--- src/rtl/fe_redirect_sequencer.sv ---
// fe_redirect_sequencer
//   Frontend redirect controller. Arbitrates three redirect sources by priority
//   (ROB > predecode > BPU/trap), holds the frontend flush for FLUSH_CYCLES
//   cycles, then presents the new fetch PC to PC-gen with a valid/ready
//   handshake. A strictly higher priority request (or any new ROB request)
//   preempts a redirect that is still flushing or waiting to issue.
//
// Parameters
//   PC_W          fetch PC width
//   FLUSH_CYCLES  cycles the flush is held (1..15)
//   CNT_W         flush counter width (must hold FLUSH_CYCLES-1)
//
// Ports
//   Clk, Rest                clock, asynchronous active-low reset
//   RobRedir/RobRedirPc      ROB commit redirect request and target
//   PreRedir/PreRedirPc      predecode redirect request and target
//   BpRedir/BpRedirPc        BPU / ICache-trap redirect request and target
//   FrontStall               frontend stall (blocks the PC-gen handshake)
//   PcReady                  PC-gen accepts a redirect
//   FlushAll                 flush whole frontend incl. FTQ/predecode (ROB only)
//   FlushFront               flush PC/BTB/TAGE/ICache stages (every source)
//   RedirValid/RedirPc       redirect offered to PC-gen, PC[1:0] forced to 0
//   RedirSrc                 0 none, 1 BP, 2 Pre, 3 ROB
//   Busy                     controller not idle
//
// Optional feature (macro FE_REDIR_PERF_EN)
//   Adds saturating 32-bit counters PerfRobCnt, PerfPreCnt, PerfBpCnt (requests
//   latched per source) and PerfPreemptCnt (preemptions).

module fe_redirect_sequencer #(
  parameter int unsigned PC_W         = 32,
  parameter int unsigned FLUSH_CYCLES = 2,
  parameter int unsigned CNT_W        = 4
) (
  input  logic            Clk,
  input  logic            Rest,
  input  logic            RobRedir,
  input  logic [PC_W-1:0] RobRedirPc,
  input  logic            PreRedir,
  input  logic [PC_W-1:0] PreRedirPc,
  input  logic            BpRedir,
  input  logic [PC_W-1:0] BpRedirPc,
  input  logic            FrontStall,
  input  logic            PcReady,
  output logic            FlushAll,
  output logic            FlushFront,
  output logic            RedirValid,
  output logic [PC_W-1:0] RedirPc,
  output logic [1:0]      RedirSrc,
  output logic            Busy
`ifdef FE_REDIR_PERF_EN
  ,
  output logic [31:0]     PerfRobCnt,
  output logic [31:0]     PerfPreCnt,
  output logic [31:0]     PerfBpCnt,
  output logic [31:0]     PerfPreemptCnt
`endif
);

  typedef enum logic [1:0] {
    StIdle  = 2'd0,
    StFlush = 2'd1,
    StIssue = 2'd2
  } stateT;

  // Source codes double as priority: a larger code wins.
  localparam logic [1:0] SrcNone = 2'd0;
  localparam logic [1:0] SrcBp   = 2'd1;
  localparam logic [1:0] SrcPre  = 2'd2;
  localparam logic [1:0] SrcRob  = 2'd3;

  localparam logic [CNT_W-1:0] CntLoad = CNT_W'(FLUSH_CYCLES - 1);
  localparam logic [PC_W-1:0]  PcMask  = {{(PC_W-2){1'b1}}, 2'b00};

  stateT            state;
  stateT            stateNext;
  logic [CNT_W-1:0] cnt;
  logic [CNT_W-1:0] cntNext;
  logic [1:0]       reqSrc;
  logic [PC_W-1:0]  reqPc;
  logic             reqAny;
  logic             preempt;
  logic             handshake;
  logic             latch;
  logic [1:0]       srcNext;
  logic [PC_W-1:0]  pcNext;

  always_comb begin
    reqSrc = SrcNone;
    reqPc  = '0;
    if (RobRedir) begin
      reqSrc = SrcRob;
      reqPc  = RobRedirPc;
    end else if (PreRedir) begin
      reqSrc = SrcPre;
      reqPc  = PreRedirPc;
    end else if (BpRedir) begin
      reqSrc = SrcBp;
      reqPc  = BpRedirPc;
    end
  end

  assign reqAny    = (reqSrc != SrcNone);
  assign handshake = PcReady && !FrontStall;
  // RedirSrc holds the latched source whenever the controller is busy.
  assign preempt   = (state != StIdle) && reqAny &&
                     ((reqSrc == SrcRob) || (reqSrc > RedirSrc));

  always_comb begin
    stateNext = state;
    cntNext   = cnt;
    srcNext   = RedirSrc;
    pcNext    = RedirPc;
    latch     = 1'b0;
    case (state)
      StIdle: begin
        latch = reqAny;
      end
      StFlush: begin
        if (preempt) begin
          latch = 1'b1;
        end else if (cnt == '0) begin
          stateNext = StIssue;
        end else begin
          cntNext = cnt - CNT_W'(1);
        end
      end
      StIssue: begin
        // Preemption beats the handshake; a request arriving on the handshake
        // cycle is taken as a fresh redirect without passing through idle.
        if (preempt || (handshake && reqAny)) begin
          latch = 1'b1;
        end else if (handshake) begin
          stateNext = StIdle;
          srcNext   = SrcNone;
        end
      end
      default: begin
        stateNext = StIdle;
      end
    endcase
    if (latch) begin
      stateNext = StFlush;
      cntNext   = CntLoad;
      srcNext   = reqSrc;
      pcNext    = reqPc & PcMask;
    end
  end

  // Outputs are registered from the next-state values so they line up with
  // the state they describe.
  always_ff @(posedge Clk or negedge Rest) begin
    if (!Rest) begin
      state      <= StIdle;
      cnt        <= '0;
      FlushAll   <= 1'b0;
      FlushFront <= 1'b0;
      RedirValid <= 1'b0;
      RedirPc    <= '0;
      RedirSrc   <= SrcNone;
      Busy       <= 1'b0;
    end else begin
      state      <= stateNext;
      cnt        <= cntNext;
      FlushAll   <= (stateNext == StFlush) && (srcNext == SrcRob);
      FlushFront <= (stateNext == StFlush);
      RedirValid <= (stateNext == StIssue);
      RedirPc    <= pcNext;
      RedirSrc   <= srcNext;
      Busy       <= (stateNext != StIdle);
    end
  end

`ifdef FE_REDIR_PERF_EN
  always_ff @(posedge Clk or negedge Rest) begin
    if (!Rest) begin
      PerfRobCnt     <= '0;
      PerfPreCnt     <= '0;
      PerfBpCnt      <= '0;
      PerfPreemptCnt <= '0;
    end else begin
      if (latch && (reqSrc == SrcRob) && (PerfRobCnt != '1)) begin
        PerfRobCnt <= PerfRobCnt + 32'd1;
      end
      if (latch && (reqSrc == SrcPre) && (PerfPreCnt != '1)) begin
        PerfPreCnt <= PerfPreCnt + 32'd1;
      end
      if (latch && (reqSrc == SrcBp) && (PerfBpCnt != '1)) begin
        PerfBpCnt <= PerfBpCnt + 32'd1;
      end
      if (preempt && (PerfPreemptCnt != '1)) begin
        PerfPreemptCnt <= PerfPreemptCnt + 32'd1;
      end
    end
  end
`endif

endmodule
--- config.mk ---
export PLATFORM = asap7
export DESIGN_NAME = fe_redirect_sequencer
export DESIGN_NICKNAME = d
export VERILOG_FILES = /design/src/rtl/fe_redirect_sequencer.sv
export SDC_FILE = /design/constraint.sdc
export NUM_CORES = 1
export LEC_CHECK = 0
export ABC_AREA = 0
export BUFFER_PORTS_ARGS = -buffer_cell BUFx2_ASAP7_75t_R
export CAP_MARGIN = 20
export CORE_UTILIZATION = 40
export CORNER = TC
export CTS_CLUSTER_SIZE = 25
export DETAILED_ROUTE_END_ITERATION = 10
export PLACE_DENSITY = 0.7
export SYNTH_ARGS = -nofsm -noshare
export SYNTH_HDL_FRONTEND = slang
export SYNTH_SLANG_ARGS = --single-unit
--- constraint.sdc ---
# times in ps, capacitances in fF
create_clock -name Clk -period 505 [get_ports Clk]
set_clock_uncertainty 20 [all_clocks]
set_input_delay 101 -clock Clk [delete_from_list [all_inputs] [get_ports Clk]]
set_output_delay 101 -clock Clk [all_outputs]
set_load 5 [all_outputs]
--- asap7_excerpts/config.mk ---
# From asap7/config.mk (excerpt)
# The design's config.mk overrides what is set with ?=.
export DONT_USE_CELLS          = *x1p*_ASAP7* *xp*_ASAP7*
export DONT_USE_CELLS          += SDF* ICG*
export IO_PLACER_H             ?= M4
export IO_PLACER_V             ?= M5
export MIN_ROUTING_LAYER       ?= M2
export MIN_CLK_ROUTING_LAYER   ?= M4
export MAX_ROUTING_LAYER       ?= M7
--- asap7_excerpts/tech.lef ---
# From asap7/lef/asap7_tech_1x_201209.lef (excerpt)
LAYER M2
  TYPE ROUTING ;
  DIRECTION HORIZONTAL ;
  WIDTH 0.018 ;
  PITCH 0.045 0.036 ;
END M2
LAYER M3
  TYPE ROUTING ;
  DIRECTION VERTICAL ;
  PITCH 0.036 ;
  WIDTH 0.018 ;
END M3
LAYER M4
  TYPE ROUTING ;
  DIRECTION HORIZONTAL ;
  PITCH 0.048 ;
  WIDTH 0.024 ;
END M4
LAYER M5
  TYPE ROUTING ;
  DIRECTION VERTICAL ;
  PITCH 0.048 ;
  WIDTH 0.024 ;
END M5
LAYER M6
  TYPE ROUTING ;
  DIRECTION HORIZONTAL ;
  PITCH 0.064 ;
  WIDTH 0.032 ;
END M6
LAYER M7
  TYPE ROUTING ;
  DIRECTION VERTICAL ;
  PITCH 0.064 ;
  WIDTH 0.032 ;
  TYPE ROUTING ;
  DIRECTION VERTICAL ;
END M7
# From asap7/lef/asap7sc7p5t_28_R_1x_220121a.lef (excerpt)
SITE asap7sc7p5t
  CLASS CORE ;
  SIZE 0.054 BY 0.270 ;
END asap7sc7p5t
--- asap7_excerpts/setRC.tcl ---
# From asap7/setRC.tcl (excerpt)
# Resistance in kohm and capacitance in fF, per um of wire. Final timing uses extracted values instead.
set_layer_rc -layer M2 -resistance 4.62311E-02 -capacitance 1.84542E-01
set_layer_rc -layer M3 -resistance 3.63251E-02 -capacitance 1.53955E-01
set_layer_rc -layer M4 -resistance 2.03083E-02 -capacitance 1.89434E-01
set_layer_rc -layer M5 -resistance 1.93005E-02 -capacitance 1.71593E-01
set_layer_rc -layer M6 -resistance 1.18619E-02 -capacitance 1.76146E-01
set_layer_rc -layer M7 -resistance 1.25311E-02 -capacitance 1.47030E-01
set_wire_rc -signal -resistance 3.23151E-02 -capacitance 1.73323E-01
set_wire_rc -clock -resistance 5.13971E-02 -capacitance 1.44549E-01
--- asap7_excerpts/cells.lib ---
/* An excerpt, not the whole library; the values are those that the flow read. It holds, for a
   selection of cell families, the type with the most instances after synthesis of run 1. It also
   covers part of the worst setup path after synthesis of run 1. Delay tables are given for some
   arcs of that path, cut to the rows and columns near its slews and loads. Where several tables fit
   an arc's edges, the slowest sets its delay; tables that set no delay on this path are left out.
   All files have the units and conditions of the first. Everything else is left out. */
/* asap7/lib/NLDM/asap7sc7p5t_AO_RVT_TT_nldm_211120.lib.gz */
library (asap7sc7p5t_AO_RVT_TT_nldm_211120) {
  delay_model : table_lookup;
  capacitive_load_unit (1,ff);
  leakage_power_unit : "1pW";
  time_unit : "1ps";
  voltage_unit : "1V";
  nom_temperature : 25;
  nom_voltage : 0.7;
  operating_conditions (PVT_0P7V_25C) {
    process : 1;
    temperature : 25;
    voltage : 0.7;
  }
  cell (AO221x1_ASAP7_75t_R) {
    area : 0.1458;
    leakage_power () {
      value : 116.07;
    }
    pin (Y) {
      direction : output;
      function : "(A1 * A2) + (B1 * B2) + (C)";
    }
    pin (A1) {
      direction : input;
      capacitance : 0.47191;
    }
    pin (A2) {
      direction : input;
      capacitance : 0.437606;
    }
    pin (B1) {
      direction : input;
      capacitance : 0.517836;
    }
    pin (B2) {
      direction : input;
      capacitance : 0.484954;
    }
    pin (C) {
      direction : input;
      capacitance : 0.481658;
    }
  }
}
/* asap7/lib/NLDM/asap7sc7p5t_INVBUF_RVT_TT_nldm_220122.lib.gz */
library (asap7sc7p5t_INVBUF_RVT_TT_nldm_211120) {
  lu_table_template (delay_template_7x7_x1) {
    variable_1 : input_net_transition;
    variable_2 : total_output_net_capacitance;
  }
  cell (BUFx2_ASAP7_75t_R) {
    area : 0.0729;
    pin (Y) {
      direction : output;
      function : "A";
      timing () {
        related_pin : "A";
        timing_sense : positive_unate;
        timing_type : combinational;
        cell_fall (delay_template_7x7_x1) {
          index_1 ("10, 20, 40");
          index_2 ("2.88, 5.76, 11.52");
          values ( \
            "23.2247, 28.4881, 38.1668", \
            "26.8191, 32.0155, 41.7962", \
            "33.4216, 38.7057, 48.4234" \
          );
        }
      }
    }
    pin (A) {
      direction : input;
      capacitance : 0.534279;
    }
  }
  cell (BUFx6f_ASAP7_75t_R) {
    area : 0.1458;
    pin (Y) {
      direction : output;
      function : "A";
      timing () {
        related_pin : "A";
        timing_sense : positive_unate;
        timing_type : combinational;
        cell_fall (delay_template_7x7_x1) {
          index_1 ("5, 10");
          index_2 ("2.88, 5.76, 11.52, 23.04");
          values ( \
            "15.8558, 18.1043, 21.8641, 28.5753", \
            "17.6858, 19.9362, 23.7036, 30.4251" \
          );
        }
      }
    }
    pin (A) {
      direction : input;
      capacitance : 1.20287;
    }
  }
  cell (INVx1_ASAP7_75t_R) {
    area : 0.04374;
    leakage_power () {
      value : 51.1588;
    }
    pin (Y) {
      direction : output;
      function : "!A";
    }
    pin (A) {
      direction : input;
      capacitance : 0.619928;
    }
  }
}
/* asap7/lib/NLDM/asap7sc7p5t_OA_RVT_TT_nldm_211120.lib.gz */
library (asap7sc7p5t_OA_RVT_TT_nldm_211120) {
  lu_table_template (delay_template_7x7_x1) {
    variable_1 : input_net_transition;
    variable_2 : total_output_net_capacitance;
  }
  cell (OAI21x1_ASAP7_75t_R) {
    area : 0.11664;
    leakage_power () {
      value : 140.085;
    }
    pin (Y) {
      direction : output;
      function : "(!A1 * !A2) + (!B)";
      timing () {
        related_pin : "B";
        timing_sense : negative_unate;
        timing_type : combinational;
        when : "(!A1 * A2)";
        cell_rise (delay_template_7x7_x1) {
          index_1 ("10, 20, 40");
          index_2 ("0.72, 1.44");
          values ( \
            "7.60253, 9.22537", \
            "10.0604, 12.2765", \
            "13.3827, 16.5399" \
          );
        }
      }
    }
    pin (A1) {
      direction : input;
      capacitance : 1.1124;
    }
    pin (A2) {
      direction : input;
      capacitance : 0.952497;
    }
    pin (B) {
      direction : input;
      capacitance : 1.25069;
    }
  }
}
/* asap7/lib/NLDM/asap7sc7p5t_SEQ_RVT_TT_nldm_220123.lib */
library (asap7sc7p5t_SEQ_RVT_TT_nldm_220123) {
  cell (DFFASRHQNx1_ASAP7_75t_R) {
    area : 0.37908;
    leakage_power () {
      value : 288.555;
    }
    pin (QN) {
      direction : output;
      function : "IQN";
    }
    pin (CLK) {
      direction : input;
      capacitance : 0.462899;
    }
    pin (D) {
      direction : input;
      capacitance : 0.561679;
    }
    pin (RESETN) {
      direction : input;
      capacitance : 0.73979;
    }
    pin (SETN) {
      direction : input;
      capacitance : 1.07945;
    }
    ff (IQN,IQNN) {
      clear : "!SETN";
      clocked_on : "CLK";
      next_state : "!D";
      preset : "!RESETN";
    }
  }
}
/* asap7/lib/NLDM/asap7sc7p5t_SIMPLE_RVT_TT_nldm_211120.lib.gz */
library (asap7sc7p5t_SIMPLE_RVT_TT_nldm_211120) {
  lu_table_template (delay_template_7x7_x1) {
    variable_1 : input_net_transition;
    variable_2 : total_output_net_capacitance;
  }
  cell (AND3x2_ASAP7_75t_R) {
    area : 0.10206;
    pin (Y) {
      direction : output;
      function : "(A * B * C)";
      timing () {
        related_pin : "B";
        timing_sense : positive_unate;
        timing_type : combinational;
        cell_fall (delay_template_7x7_x1) {
          index_1 ("10, 20");
          index_2 ("1.44, 2.88");
          values ( \
            "18.847, 21.6752", \
            "22.4304, 25.3431" \
          );
        }
      }
    }
    pin (A) {
      direction : input;
      capacitance : 0.590458;
    }
    pin (B) {
      direction : input;
      capacitance : 0.550805;
    }
    pin (C) {
      direction : input;
      capacitance : 0.584114;
    }
  }
  cell (OR3x1_ASAP7_75t_R) {
    area : 0.08748;
    leakage_power () {
      value : 98.7865;
    }
    pin (Y) {
      direction : output;
      function : "(A) + (B) + (C)";
    }
    pin (A) {
      direction : input;
      capacitance : 0.591509;
    }
    pin (B) {
      direction : input;
      capacitance : 0.553062;
    }
    pin (C) {
      direction : input;
      capacitance : 0.553348;
    }
  }
  cell (OR3x2_ASAP7_75t_R) {
    area : 0.10206;
    pin (Y) {
      direction : output;
      function : "(A) + (B) + (C)";
      timing () {
        related_pin : "A";
        timing_sense : positive_unate;
        timing_type : combinational;
        cell_fall (delay_template_7x7_x1) {
          index_1 ("5, 10, 20, 40");
          index_2 ("1.44, 2.88, 5.76");
          values ( \
            "32.7039, 36.8597, 43.4766", \
            "33.7631, 37.9103, 44.5326", \
            "36.3587, 40.5017, 47.1283", \
            "42.4764, 46.6006, 53.2146" \
          );
        }
      }
    }
    pin (A) {
      direction : input;
      capacitance : 0.59146;
    }
    pin (B) {
      direction : input;
      capacitance : 0.551112;
    }
    pin (C) {
      direction : input;
      capacitance : 0.58047;
    }
  }
}
# [Word-level counts from Yosys, hierarchy flattened]
# Cells that the tools add are included.
[classes] n_addsub=1 order_cmp=1 n_eq_ne=8 muxes=23 reduce_logical=15
[ops] operator="$mux W32" count=3
[ops] operator="$mux W2" count=11
[ops] operator="$mux W4" count=4
[ops] operator="$eq A2 B2 Y1 const B" count=4
[ops] operator="$reduce_bool A2 Y1" count=4
[ops] operator="$pmux W2 S3" count=1
[ops] operator="$logic_and A1 B1 Y1" count=5
[ops] operator="$eq A2 B1 Y1 const B" count=2
[ops] operator="$logic_not A4 Y1" count=1
[ops] operator="$sub A4 B1 Y4 const B" count=1
[ops] operator="$mux W1" count=3
[ops] operator="$pmux W1 S3" count=1
[ops] operator="$reduce_and A3 Y1" count=1
[ops] operator="$gt A2 B2 Y1" count=1
[ops] operator="$logic_not A2 Y1" count=1
[ops] operator="$logic_or A1 B1 Y1" count=2
[ops] operator="$ne A2 B1 Y1 const B" count=1
[ops] operator="$ne A2 B2 Y1 const B" count=1
[ops] operator="$logic_not A1 Y1" count=1
[totals] register_bits=42 out_inout_bits=38 wordCells=56

# [Depth between registers and ports, before layout]
# Gate-level depths: netlist of run 1.
[depth] depth_word=12 ltp_mapped=7 depth_no_buf=5

# [Worst setup path after synthesis of run 1]
# OpenSTA, ideal clock, no wires.
[synth_timing] path_kind="input port to flip-flop" start="input port RobRedir" end="register FlushAll" arrival_ps=264.3 required_ps=456.7 slack_ps=192.4 path_stages=7 path_buffers=3 cell_sequence="BUFx6f -> OR3x2 -> AND3x2 -> BUFx6f -> BUFx2 -> OR3x1 -> OAI21x1"
[synth_between] elab_chain_len=10 word_cells_on_any_way=22 classes_between="order compare: 1; eq/ne: 3; mux: 11; reduce/logical: 7"
[synth_lines] item="from (decl)" line="37" text="input logic RobRedir,"
[synth_lines] item="$mux W2 *" line="91" text="if (RobRedir) begin"
[synth_lines] item="$gt A2 B2 Y1, or another cell as far along" line="107" text="((reqSrc == SrcRob) || (reqSrc > RedirSrc));"
[synth_lines] item="$logic_or A1 B1 Y1 or $logic_and A1 B1 Y1 (tied branches)" line="107, 106"
[synth_lines] item="$logic_and A1 B1 Y1" line="106" text="assign preempt = (state != StIdle) && reqAny &&"
[synth_lines] item="$logic_or A1 B1 Y1" line="131" text="if (preempt || (handshake && reqAny)) begin"
[synth_lines] item="$mux W2 or $mux W1 (tied branches)" line="131"
[synth_lines] item="$pmux W2 S3, or another cell as far along" line="115" text="case (state)"
[synth_lines] item="$mux W2" line="142" text="if (latch) begin"
[synth_lines] item="$eq A2 B1 Y1 or $eq A2 B2 Y1 (tied branches)" line="165" text="FlushAll <= (stateNext == StFlush) && (srcNext == SrcRob);"
[synth_lines] item="$logic_and A1 B1 Y1 *" line="165"
[synth_lines] item="to (signal assigned)" line="165"
[synth_lines] item="to (decl)" line="45" text="output logic FlushAll,"
# Mark *: on every way between the ends. The rest lies on a longest branch, timed or not.
# A chain may end at the register's enable or synchronous reset.

# [Final worst setup path of run 1]
[layout_timing] start="input port PreRedir" end="register RedirPc[24]"
[layout_between] elab_chain_len=8 word_cells_on_any_way=15 classes_between="order compare: 1; eq/ne: 1; mux: 7; reduce/logical: 6"
[layout_lines] item="from (decl)" line="39" text="input logic PreRedir,"
[layout_lines] item="$mux W2" line="94" text="end else if (PreRedir) begin"
[layout_lines] item="$mux W2" line="91"
[layout_lines] item="$gt A2 B2 Y1, or another cell as far along" line="107"
[layout_lines] item="$logic_or A1 B1 Y1 or $logic_and A1 B1 Y1 (tied branches)" line="107, 106"
[layout_lines] item="$logic_and A1 B1 Y1" line="106"
[layout_lines] item="$logic_or A1 B1 Y1" line="131"
[layout_lines] item="$mux W1" line="131"
[layout_lines] item="$pmux W1 S3" line="115"
[layout_lines] item="to (signal assigned)" line="168" text="RedirPc <= pcNext;"
[layout_lines] item="to (decl)" line="48" text="output logic [PC_W-1:0] RedirPc,"
# Several ways; a longest one is shown, not always the timed one.

# [Use of the excerpt's cells after synthesis of run 1]
[synth_cell_usage] cell_type="OAI21x1" count=63 total_area_um2=7.348
[synth_cell_usage] cell_type="INVx1" count=43 total_area_um2=1.881
[synth_cell_usage] cell_type="DFFASRHQNx1" count=40 total_area_um2=15.163
[synth_cell_usage] cell_type="OR3x1" count=36 total_area_um2=3.149
[synth_cell_usage] cell_type="AO221x1" count=29 total_area_um2=4.228
[synth_cell_usage] cell_type="BUFx2" count=20 total_area_um2=1.458
[synth_cell_usage] cell_type="BUFx6f" count=3 total_area_um2=0.437
[synth_cell_usage] cell_type="AND3x2" count=1 total_area_um2=0.102
[synth_cell_usage] cell_type="OR3x2" count=1 total_area_um2=0.102
[synth_cell_usage] cell_type="other types (20)" count=37 total_area_um2=4.024
[synth_cell_usage] cell_type="all cells" count=273 total_area_um2=37.893

# [Slew, load and delay along the worst setup path after synthesis of run 1]
# OpenSTA, ideal clock, no wires.
[synth_launch] path_kind="input port to flip-flop" port_arrival_ps=101.0
[synth_path_arcs] cell_type="BUFx6f" arc="A->Y" edges="fall->fall" input_transition_ps=0.0 load_fF=5.96 arc_delay_ps=16.4
[synth_path_arcs] cell_type="OR3x2" arc="A->Y" edges="fall->fall" input_transition_ps=11.5 load_fF=1.71 arc_delay_ps=34.9
[synth_path_arcs] cell_type="AND3x2" arc="B->Y" edges="fall->fall" input_transition_ps=15.4 load_fF=1.20 arc_delay_ps=20.3
[synth_path_arcs] cell_type="BUFx6f" arc="A->Y" edges="fall->fall" input_transition_ps=9.2 load_fF=6.40 arc_delay_ps=20.0
[synth_path_arcs] cell_type="BUFx2" arc="A->Y" edges="fall->fall" input_transition_ps=12.0 load_fF=5.53 arc_delay_ps=28.8
[synth_path_arcs] cell_type="OR3x1" arc="B->Y" edges="fall->fall" input_transition_ps=22.9 load_fF=1.25 arc_delay_ps=34.3
[synth_path_arcs] cell_type="OAI21x1" arc="B->Y" edges="fall->rise" input_transition_ps=15.7 load_fF=0.56 arc_delay_ps=8.6
[synth_path_end] arrival_ps=264.3 required_ps=456.7 slack_ps=192.4

==> results of run 1 <==
final timing paths:
check	startpoint	end	slack [ps]	cells after the start
min in group asynchronous	Rest	RedirSrc[0]	57	1
worst max-delay path	PreRedir	RedirPc[24]	158	7
max in group asynchronous	Rest	RedirPc[28]	370	1
worst min register to register	RedirPc[17]	RedirPc[17]	45	2
worst max register to register	RedirSrc[0]	RedirPc[24]	202	6
worst min-delay path	RobRedirPc[17]	RedirPc[17]	41	3
layout make-up:
class	instances	area, um^2
Sequential cell	40	15.2
Fill cell	545	41.2
Tap cell	70	2.04
Timing Repair Buffer	138	10.1
Inverter	45	2.01
Multi-Input combinational cell	160	18.0
Tie cell	42	1.84
Clock buffer	8	0.948
sequential cells by signal, indices dropped and copies added, names as in the netlist:
name,flops
cnt,4
FlushFront,1
RedirPc,30
Busy,1
RedirSrc,2
RedirValid,1
FlushAll,1
worst min-delay path, cell delays in order:
cell     delay [ps]
BUFx2            16
OAI21x1          12
OAI21x1           8
routing by layer:
layer,vias to the layer above,GRT usage,routed length [um]
M6,0,0,0
M7,-,0,0
M1,1237,-,-
M5,0,0.0323,61
M4,66,0.0364,131
M3,267,0.168,432
M2,1738,0.189,344
per-stage QoR:
step            util  cell area, um^2
5_1_grt        0.549             50.1
4_1_cts        0.549             50.1
3_3_place_gp   0.538             49.2
3_5_place_dp   0.538             49.2
6_report       0.549             50.1
2_1_floorplan      -             39.6
kinds of logic (layout without fill, tap and decap cells):
| family | after synthesis | after routing |
|---|---|---|
| AOI/OAI and AO/OA | 101 | 101 |
| xor gates and xnor gates | 1 | 1 |
| buffers and inverters | 71 | 191 |
| DFF | 40 | 40 |
| other | 2 | 42 |
| and+or+nand+nor | 58 | 58 |
power groups by stage:
stage | Combinational, mW | Clock [mW] | Sequential (mW)
after global placement | 0.311 | 0 | 0.183
after CTS | 0.313 | 0.0652 | 0.180
after floorplan | 0.256 | 0 | 0.179
after global routing | 0.326 | 0.0673 | 0.183
final | 0.312 | 0.0641 | 0.180
after detailed placement | 0.313 | 0 | 0.183
synth_stat cells (all sizes together):
cell / instances
INV: 45
NOR2: 4
TIEHI: 1
AO221: 29
OR4: 2
AND3: 6
AND2: 4
AO21: 4
AOI21: 1
BUF: 26
OR3: 37
OAI21: 63
OA21: 2
AND4: 2
OR5: 1
DFFASRHQN: 40
XNOR2: 1
OR2: 1
TIELO: 1
AO32: 1
NAND2: 1
AOI211: 1
==> results.sh, run 1 <==
export IMPL_status="complete, no violations"
export IMPL_cp_top_family="buffers and inverters"
export IMPL_drcViolationCount=0
export IMPL_vias_per_cell=6.58
export IMPL_slowest_stage="AND2x2"
export IMPL_power_frac_clock=0.115
export IMPL_min_period_ps=347
export IMPL_max_freq_mhz=2880
export IMPL_drtIter0Drc=162
export IMPL_power_frac_comb=0.561
export IMPL_diodes=0
export IMPL_rsz0062_at_grt="false"
export IMPL_synthToLayoutAreaGrowth_pct=32.2
export IMPL_final_cell_mix="BUFx2 (137), OAI21x1 (63), INVx1 (42)"
export IMPL_syn_instance_count=273
export IMPL_die_w_um=11.7
export IMPL_synth_xor_area_share=0.00423
export IMPL_slowest_delay_ps=66
export IMPL_cp_required_ps=517
export IMPL_synth_area_leaders="DFFASRHQNx1 (40%), OAI21x1 (19%), AO221x1 (11%)"
export IMPL_fin_cells=503
export IMPL_dp_cells=495
export IMPL_port_buffers=132
export IMPL_critPathKind="in2reg"
export IMPL_htreeDepth=2
export IMPL_p_leak_nw=31.7
export IMPL_clock_latency_ps=53
export IMPL_synthAdderAreaFrac=0
export IMPL_ios=141
export IMPL_drive_above_1_share=0.372
export IMPL_clk_pin_slew_ps=38
export IMPL_clockBufferDepth=2
export IMPL_syn_cell_area_um2=37.9
export IMPL_synth_compound_area_frac=0.331
export IMPL_dp_hpwl_um=714
export IMPL_power_density_nw_per_um2=11100
export IMPL_grt_max_degree=41
export IMPL_worstPathCellList="BUFx2 -> BUFx3 -> INVx1 -> AND2x2 -> AO221x1 -> OAI21x1 -> OAI21x1"
export IMPL_final_common_cell="BUFx2"
export IMPL_start_util=0.415
export IMPL_critPathBufInv=3
export IMPL_cts_setup_buffers=0
export IMPL_crit_path_start_kind="input port"
export IMPL_cts_buffers=5
export IMPL_period_share=0.687
export IMPL_clock_root_buffer="BUFx2"
export IMPL_power_switching_mw=0.255
export IMPL_vias=3308
export IMPL_yosys_area_share_simple=0.139
export IMPL_grt_pass1_vias=3308
export IMPL_core_area_um2=91.3
export IMPL_dp_slack_ps=103
export IMPL_swShare=0.459
export IMPL_hold_class="in2reg"
export IMPL_yosysTopAreaCell="DFFASRHQNx1"
export IMPL_fin_ws_ps=158
export IMPL_wl_per_cell_um=1.93
export IMPL_p_total_mw=0.556
export IMPL_rows=35
export IMPL_synth_comb_area_leader="compound AO/OA/AOI/OAI gates"
export IMPL_synth_top_area_frac=0.400
export IMPL_crit_top_cell="OAI21x1"
export IMPL_grt_pass1_wl_um=1540
export IMPL_worst_slew_pin_slew_ps=191
export IMPL_relSlewSlack=0.404
export IMPL_overflow=0
export IMPL_setup_viol=0
export IMPL_power_frac_seq=0.324
export IMPL_wl_um=969
export IMPL_crit_path_end_kind="register"
export IMPL_whs_ps=40.7
export IMPL_dieArea_um2=138
export IMPL_yosysWarnings=1
export IMPL_place_gp_congestion=0.527
export IMPL_clock_sinks=40
export IMPL_avgSynthCellArea_um2=0.139
export IMPL_synth_distinct_cells=29
export IMPL_layout_nets=535
export IMPL_ir_drop_mv=3.23
export IMPL_worstPathArrival_ps=358
export IMPL_maxCapViolCount=0
export IMPL_ys_ff_latch=40
export IMPL_ant_nets=0
export IMPL_drt_pass1_iter_count=4
export IMPL_cts_resized=0
export IMPL_ys_seq_area_frac=0.400
export IMPL_holdBufCountCts=0
export IMPL_die_y_um=11.7
export IMPL_grt_usage=0.0865
export IMPL_worstPathMaxFanout=30
export IMPL_fin_setup_tns_ps=0
export IMPL_drv_slew=0
export IMPL_internal_power_mw=0.301
export IMPL_tritoncts="built"
export IMPL_finalHoldViolCount=0
(Power assumes the default switching activity.)
==> inputs of run 2 (changes only) <==
==> constraint.sdc (replaced) <==
# times in ps, capacitances in fF
create_clock -name Clk -period 336 [get_ports Clk]
set_clock_uncertainty 20 [all_clocks]
set_input_delay 67.2 -clock Clk [delete_from_list [all_inputs] [get_ports Clk]]
set_output_delay 67.2 -clock Clk [all_outputs]
set_load 5 [all_outputs]
==> run 2 against run 1 <==
Setup slack lost 120 ps; die area is the same; flip-flop and latch count unchanged; via count up 0.85%; cell count rose by 1.4%; clock power grew 17%; sequential power up 51%; critical path depth is 1 lower; non-clock buffer count rose by 7; worst hold slack got worse by 33 ps; routed wire length increased by 0.41%; critical path type is now reg2reg; critical endpoint is now RedirPc[27]; largest power group unchanged.
==> results.sh, run 2 (synthesis results as in run 1) <==
export IMPL_status="complete, no violations"
export IMPL_p_leak_nw=32.5
export IMPL_multi_input_area_um2=18.0
export IMPL_htreeDepth=2
export IMPL_relSlewSlack=0.424
export IMPL_tritoncts="built"
export IMPL_start_util=0.415
export IMPL_crit_path_end_kind="register"
export IMPL_grt_max_degree=41
export IMPL_clock_sinks=40
export IMPL_use_m4=0.0379
export IMPL_largest_register_ff_count=30
export IMPL_vias_per_cell=6.54
export IMPL_max_freq_mhz=3320
export IMPL_dieArea_um2=138
export IMPL_worstPathArrival_ps=313
export IMPL_largest_register="RedirPc"
export IMPL_reg_top3="RedirPc x30, cnt x4, RedirSrc x2"
export IMPL_cts_buffers=5
export IMPL_dp_cells=502
export IMPL_clock_latency_ps=53
export IMPL_cts_setup_buffers=0
export IMPL_synthToLayoutAreaGrowth_pct=33.8
export IMPL_ios=141
export IMPL_grt_pass1_wl_um=1540
export IMPL_final_common_cell="BUFx2"
export IMPL_fillers=511
export IMPL_clock_root_buffer="BUFx2"
export IMPL_utilization=0.555
export IMPL_slowest_stage="DFFASRHQNx1"
export IMPL_period_share=0.895
export IMPL_finalHoldViolCount=0
export IMPL_clockBufferDepth=2
export IMPL_layout_area_seq_um2=15.2
export IMPL_whs_ps=7.37
export IMPL_core_area_um2=91.3
export IMPL_worst_slew_pin_slew_ps=184
export IMPL_clk_pin_slew_ps=37
export IMPL_fin_setup_tns_ps=0
export IMPL_overflow=0
export IMPL_cp_top_family="flip-flops"
export IMPL_fin_ws_ps=35.2
export IMPL_grt_m2_usage=0.182
export IMPL_slowest_delay_ps=84
export IMPL_rows=35
export IMPL_critPathBufInv=2
export IMPL_layout_nets=542
export IMPL_rsz0062_at_grt="false"
export IMPL_worstPathMaxFanout=27
export IMPL_vias=3336
export IMPL_holdBufCountCts=0
export IMPL_min_period_ps=301
export IMPL_wl_um=973
export IMPL_ant_nets=0
export IMPL_ir_drop_mv=3.82
export IMPL_diodes=0
export IMPL_worstPathCellList="INVx2 -> AND2x2 -> OA21x2 -> NOR2x2 -> BUFx6f -> OAI21x1"
export IMPL_dp_slack_ps=28.7
export IMPL_critPathKind="reg2reg"
export IMPL_final_cell_mix="BUFx2 (139), OAI21x1 (63), INVx1 (42)"
export IMPL_die_w_um=11.7
export IMPL_ff2ff_setup_slack_ps=35
export IMPL_die_y_um=11.7
export IMPL_grt_usage=0.0868
export IMPL_setup_viol=0
export IMPL_drt_pass1_iter_count=3
export IMPL_drive_above_1_share=0.382
export IMPL_drv_slew=0
export IMPL_cp_required_ps=348
export IMPL_hold_class="in2reg"
export IMPL_crit_path_start_kind="register"
export IMPL_drtIter0Drc=110
export IMPL_wl_per_cell_um=1.91
export IMPL_fin_cells=510
export IMPL_grt_util_m3=0.168
export IMPL_dp_hpwl_um=742
export IMPL_maxCapViolCount=0
export IMPL_power_density_nw_per_um2=16200
export IMPL_place_gp_congestion=0.528
export IMPL_cts_resized=0
export IMPL_drcViolationCount=0
export IMPL_grt_pass1_vias=3339
export IMPL_port_buffers=132
export IMPL_grt_busiest_layer="M2"
run 2: per-layer routing:
metal	part of all wire	wire length [um]
M7	0	0
M6	0	0
M5	0.074	72
M4	0.13	126
M3	0.44	427
M2	0.36	346
run 2: final cells by class:
class                           count  share of cell area
Tie cell                           42              0.0362
Timing Repair Buffer              145               0.217
Multi-Input combinational cell    160               0.354
Sequential cell                    40               0.299
Inverter                           45              0.0397
Tap cell                           70              0.0403
Clock buffer                        8              0.0135
run 2: path summary, 6_finish.rpt:
kind	start	endpoint	cells after the start
min in group asynchronous	Rest	cnt[0]	1
max	FlushFront	RedirPc[27]	6
min	RobRedirPc[9]	RedirPc[9]	3
max in group asynchronous	Rest	RedirPc[23]	1
max reg2reg	FlushFront	RedirPc[27]	6
min reg2reg	RedirPc[24]	RedirPc[24]	2
run 2: metrics by stage:
step / cell area (um^2) / power [mW]
global route: 50.7 / 0.856
detailed placement: 50.0 / 0.756
finish: 50.7 / 0.824
floorplan: 39.6 / 0.655
global placement: 50.0 / 0.751
CTS: 50.7 / 0.830
run 2: worst register-to-register path, stage by stage (launching register included):
cell,delay (ps)
DFFASRHQNx1,84
INVx2,17
AND2x2,25
OA21x2,41
NOR2x2,22
BUFx6f,35
OAI21x1,36
run 2: where the power goes:
group	total, mW	internal (mW)	leakage (nW)	switching [mW]
registers	0.272	0.229	6.94	0.0429
clock network	0.0752	0.0309	0.716	0.0444
logic	0.477	0.182	24.9	0.295
total	0.824	0.442	32.5	0.382
==> inputs of run 3 (changes only) <==
--- a/config.mk
+++ b/config.mk
@@ -10,9 +10,12 @@
 export CAP_MARGIN = 20
 export CORE_UTILIZATION = 40
 export CORNER = TC
+export CTS_BUF_LIST = BUFx8_ASAP7_75t_R
 export CTS_CLUSTER_SIZE = 25
 export DETAILED_ROUTE_END_ITERATION = 10
+export HOLD_SLACK_MARGIN = 12.0
 export PLACE_DENSITY = 0.7
+export SLEW_MARGIN = 40
 export SYNTH_ARGS = -nofsm -noshare
 export SYNTH_HDL_FRONTEND = slang
 export SYNTH_SLANG_ARGS = --single-unit
==> run 3 against run 2 <==
Routed wire length increased by 0.51%; combinational power about the same; final area increased by 2.2%; die area unchanged; cell count increased by 0.98%; critical path type unchanged; global-route usage about the same; critical path depth unchanged.
==> results.sh, run 3 (synthesis results as in run 1) <==
export IMPL_status="complete, no violations"
export IMPL_max_freq_mhz=3400
export IMPL_critPathBufInv=2
export IMPL_vias=3351
export IMPL_relSlewSlack=0.737
export IMPL_fin_cells=515
export IMPL_clockBufferDepth=2
export IMPL_power_density_nw_per_um2=16600
export IMPL_fin_setup_tns_ps=0
export IMPL_ff2ff_setup_slack_ps=42
export IMPL_drive_above_1_share=0.384
export IMPL_wl_um=978
export IMPL_worstPathArrival_ps=302
export IMPL_port_buffers=132
export IMPL_worst_slew_pin_slew_ps=84.2
export IMPL_slowest_stage="DFFASRHQNx1"
export IMPL_p_leak_nw=34.2
export IMPL_start_util=0.415
export IMPL_dp_cells=502
export IMPL_rows=35
export IMPL_crit_cells=6
export IMPL_die_w_um=11.7
export IMPL_hold_path_end="RedirPc[9]"
export IMPL_layout_nets=547
export IMPL_clock_root_buffer="BUFx8"
export IMPL_drcViolationCount=0
export IMPL_cts_buffers=5
export IMPL_setup_viol=0
export IMPL_hold_class="in2reg"
export IMPL_htreeDepth=2
export IMPL_min_period_ps=294
export IMPL_period_share=0.876
export IMPL_rsz0062_at_grt="false"
export IMPL_worstRegToRegCells=6
export IMPL_overflow=0
export IMPL_maxCapViolCount=0
export IMPL_wl_per_cell_um=1.90
export IMPL_worstPathCellList="INVx2 -> AND2x2 -> OA21x2 -> NOR2x2 -> BUFx6f -> OAI21x1"
export IMPL_largest_register="RedirPc"
export IMPL_hp_start="RobRedirPc[9]"
export IMPL_grt_pass1_wl_um=1540
export IMPL_grt_pass1_vias=3343
export IMPL_cp_required_ps=344
export IMPL_synthToLayoutAreaGrowth_pct=36.8
export IMPL_slowest_delay_ps=77
export IMPL_ant_nets=0
export IMPL_cts_resized=0
export IMPL_drt_pass1_iter_count=4
export IMPL_core_area_um2=91.3
export IMPL_finalHoldViolCount=0
export IMPL_ios=141
export IMPL_clk_pin_slew_ps=16
export IMPL_final_common_cell="BUFx2"
export IMPL_drv_slew=0
export IMPL_final_cell_mix="BUFx2 (135), OAI21x1 (63), INVx1 (44)"
export IMPL_crit_path_start_kind="register"
export IMPL_dp_hpwl_um=742
export IMPL_grt_usage=0.0868
export IMPL_largest_register_ff_count=30
export IMPL_worstPathMaxFanout=27
export IMPL_tritoncts="built"
export IMPL_crit_path_end_kind="register"
export IMPL_clock_latency_ps=48
export IMPL_diodes=0
export IMPL_dieArea_um2=138
export IMPL_clock_sinks=40
export IMPL_drtIter0Drc=119
export IMPL_cp_top_family="flip-flops"
export IMPL_final_area_um2=51.8
export IMPL_ir_drop_mv=3.95
export IMPL_critPathKind="reg2reg"
export IMPL_utilization=0.567
export IMPL_die_y_um=11.7
export IMPL_r2r_start="FlushFront"
export IMPL_grt_max_degree=41
export IMPL_reg_top3="RedirPc x30, cnt x4, RedirSrc x2"
export IMPL_min_path_cells=3
export IMPL_vias_per_cell=6.51
export IMPL_place_gp_congestion=0.528
export IMPL_r2r_end="RedirPc[6]"
export IMPL_dpl_cell_area_um2=50.0
run 3: cell count changes in the layout (fill, tap and decap cells not counted), sizes merged:
| cell | delta |
|---|---|
| BUF | +3 |
| INV | +2 |
run 3: what timing repair did:
action / CTS / global route
hold buffers: 0 / 3
setup endpoints to repair: 0 / 0
hold endpoints to repair: 0 / 7
setup buffers: 0 / 0
run 3: routing by layer:
layer | part of all wire | track usage | wire, um
M7 | 0 | 0 | 0
M6 | 0 | 0 | 0
M5 | 0.070 | 0.0393 | 68
M4 | 0.14 | 0.0379 | 140
M3 | 0.45 | 0.167 | 436
M2 | 0.34 | 0.183 | 332
run 3: through the flow:
stage               setup WS [ps]  total power, mW  hold WS, ps
global route                 37.2            0.893         19.9
global placement             32.8            0.751         47.1
finish                       41.7            0.861         20.6
CTS                          49.0            0.864         20.0
detailed placement           28.7            0.756         47.5
floorplan                    50.1            0.655         26.0
run 3: final cells by class:
type	count	area (um^2)
fill	511	39.5
inverter	45	2.01
tap	70	2.04
clock inverter	2	0.0875
multi-input combinational	160	18.0
sequential	40	15.2
timing repair buffer	150	11.7
tie	42	1.84
clock buffer	6	1.05
run 3: tightest hold or removal path: cells and delay by family:
| kind | cells | cell delay, ps |
|---|---|---|
| compound gates | 2 | 20 |
| buf+inv | 1 | 16 |
run 3: power breakdown:
group / internal (mW) / switching, mW / total [mW] / leakage, nW
Clock: 0.0617 / 0.0462 / 0.108 / 1.48
Sequential: 0.231 / 0.0432 / 0.274 / 6.94
Combinational: 0.184 / 0.296 / 0.479 / 25.8
run 3: worst max-delay path by stage:
stage                      from          end  slack, ps
floorplan            FlushFront     FlushAll         50
detailed placement     PreRedir  RedirPc[16]         29
global placement       PreRedir  RedirPc[24]         33
finish               FlushFront   RedirPc[6]         42
CTS                 RedirSrc[0]  RedirSrc[1]         49
global route         FlushFront   RedirPc[3]         37
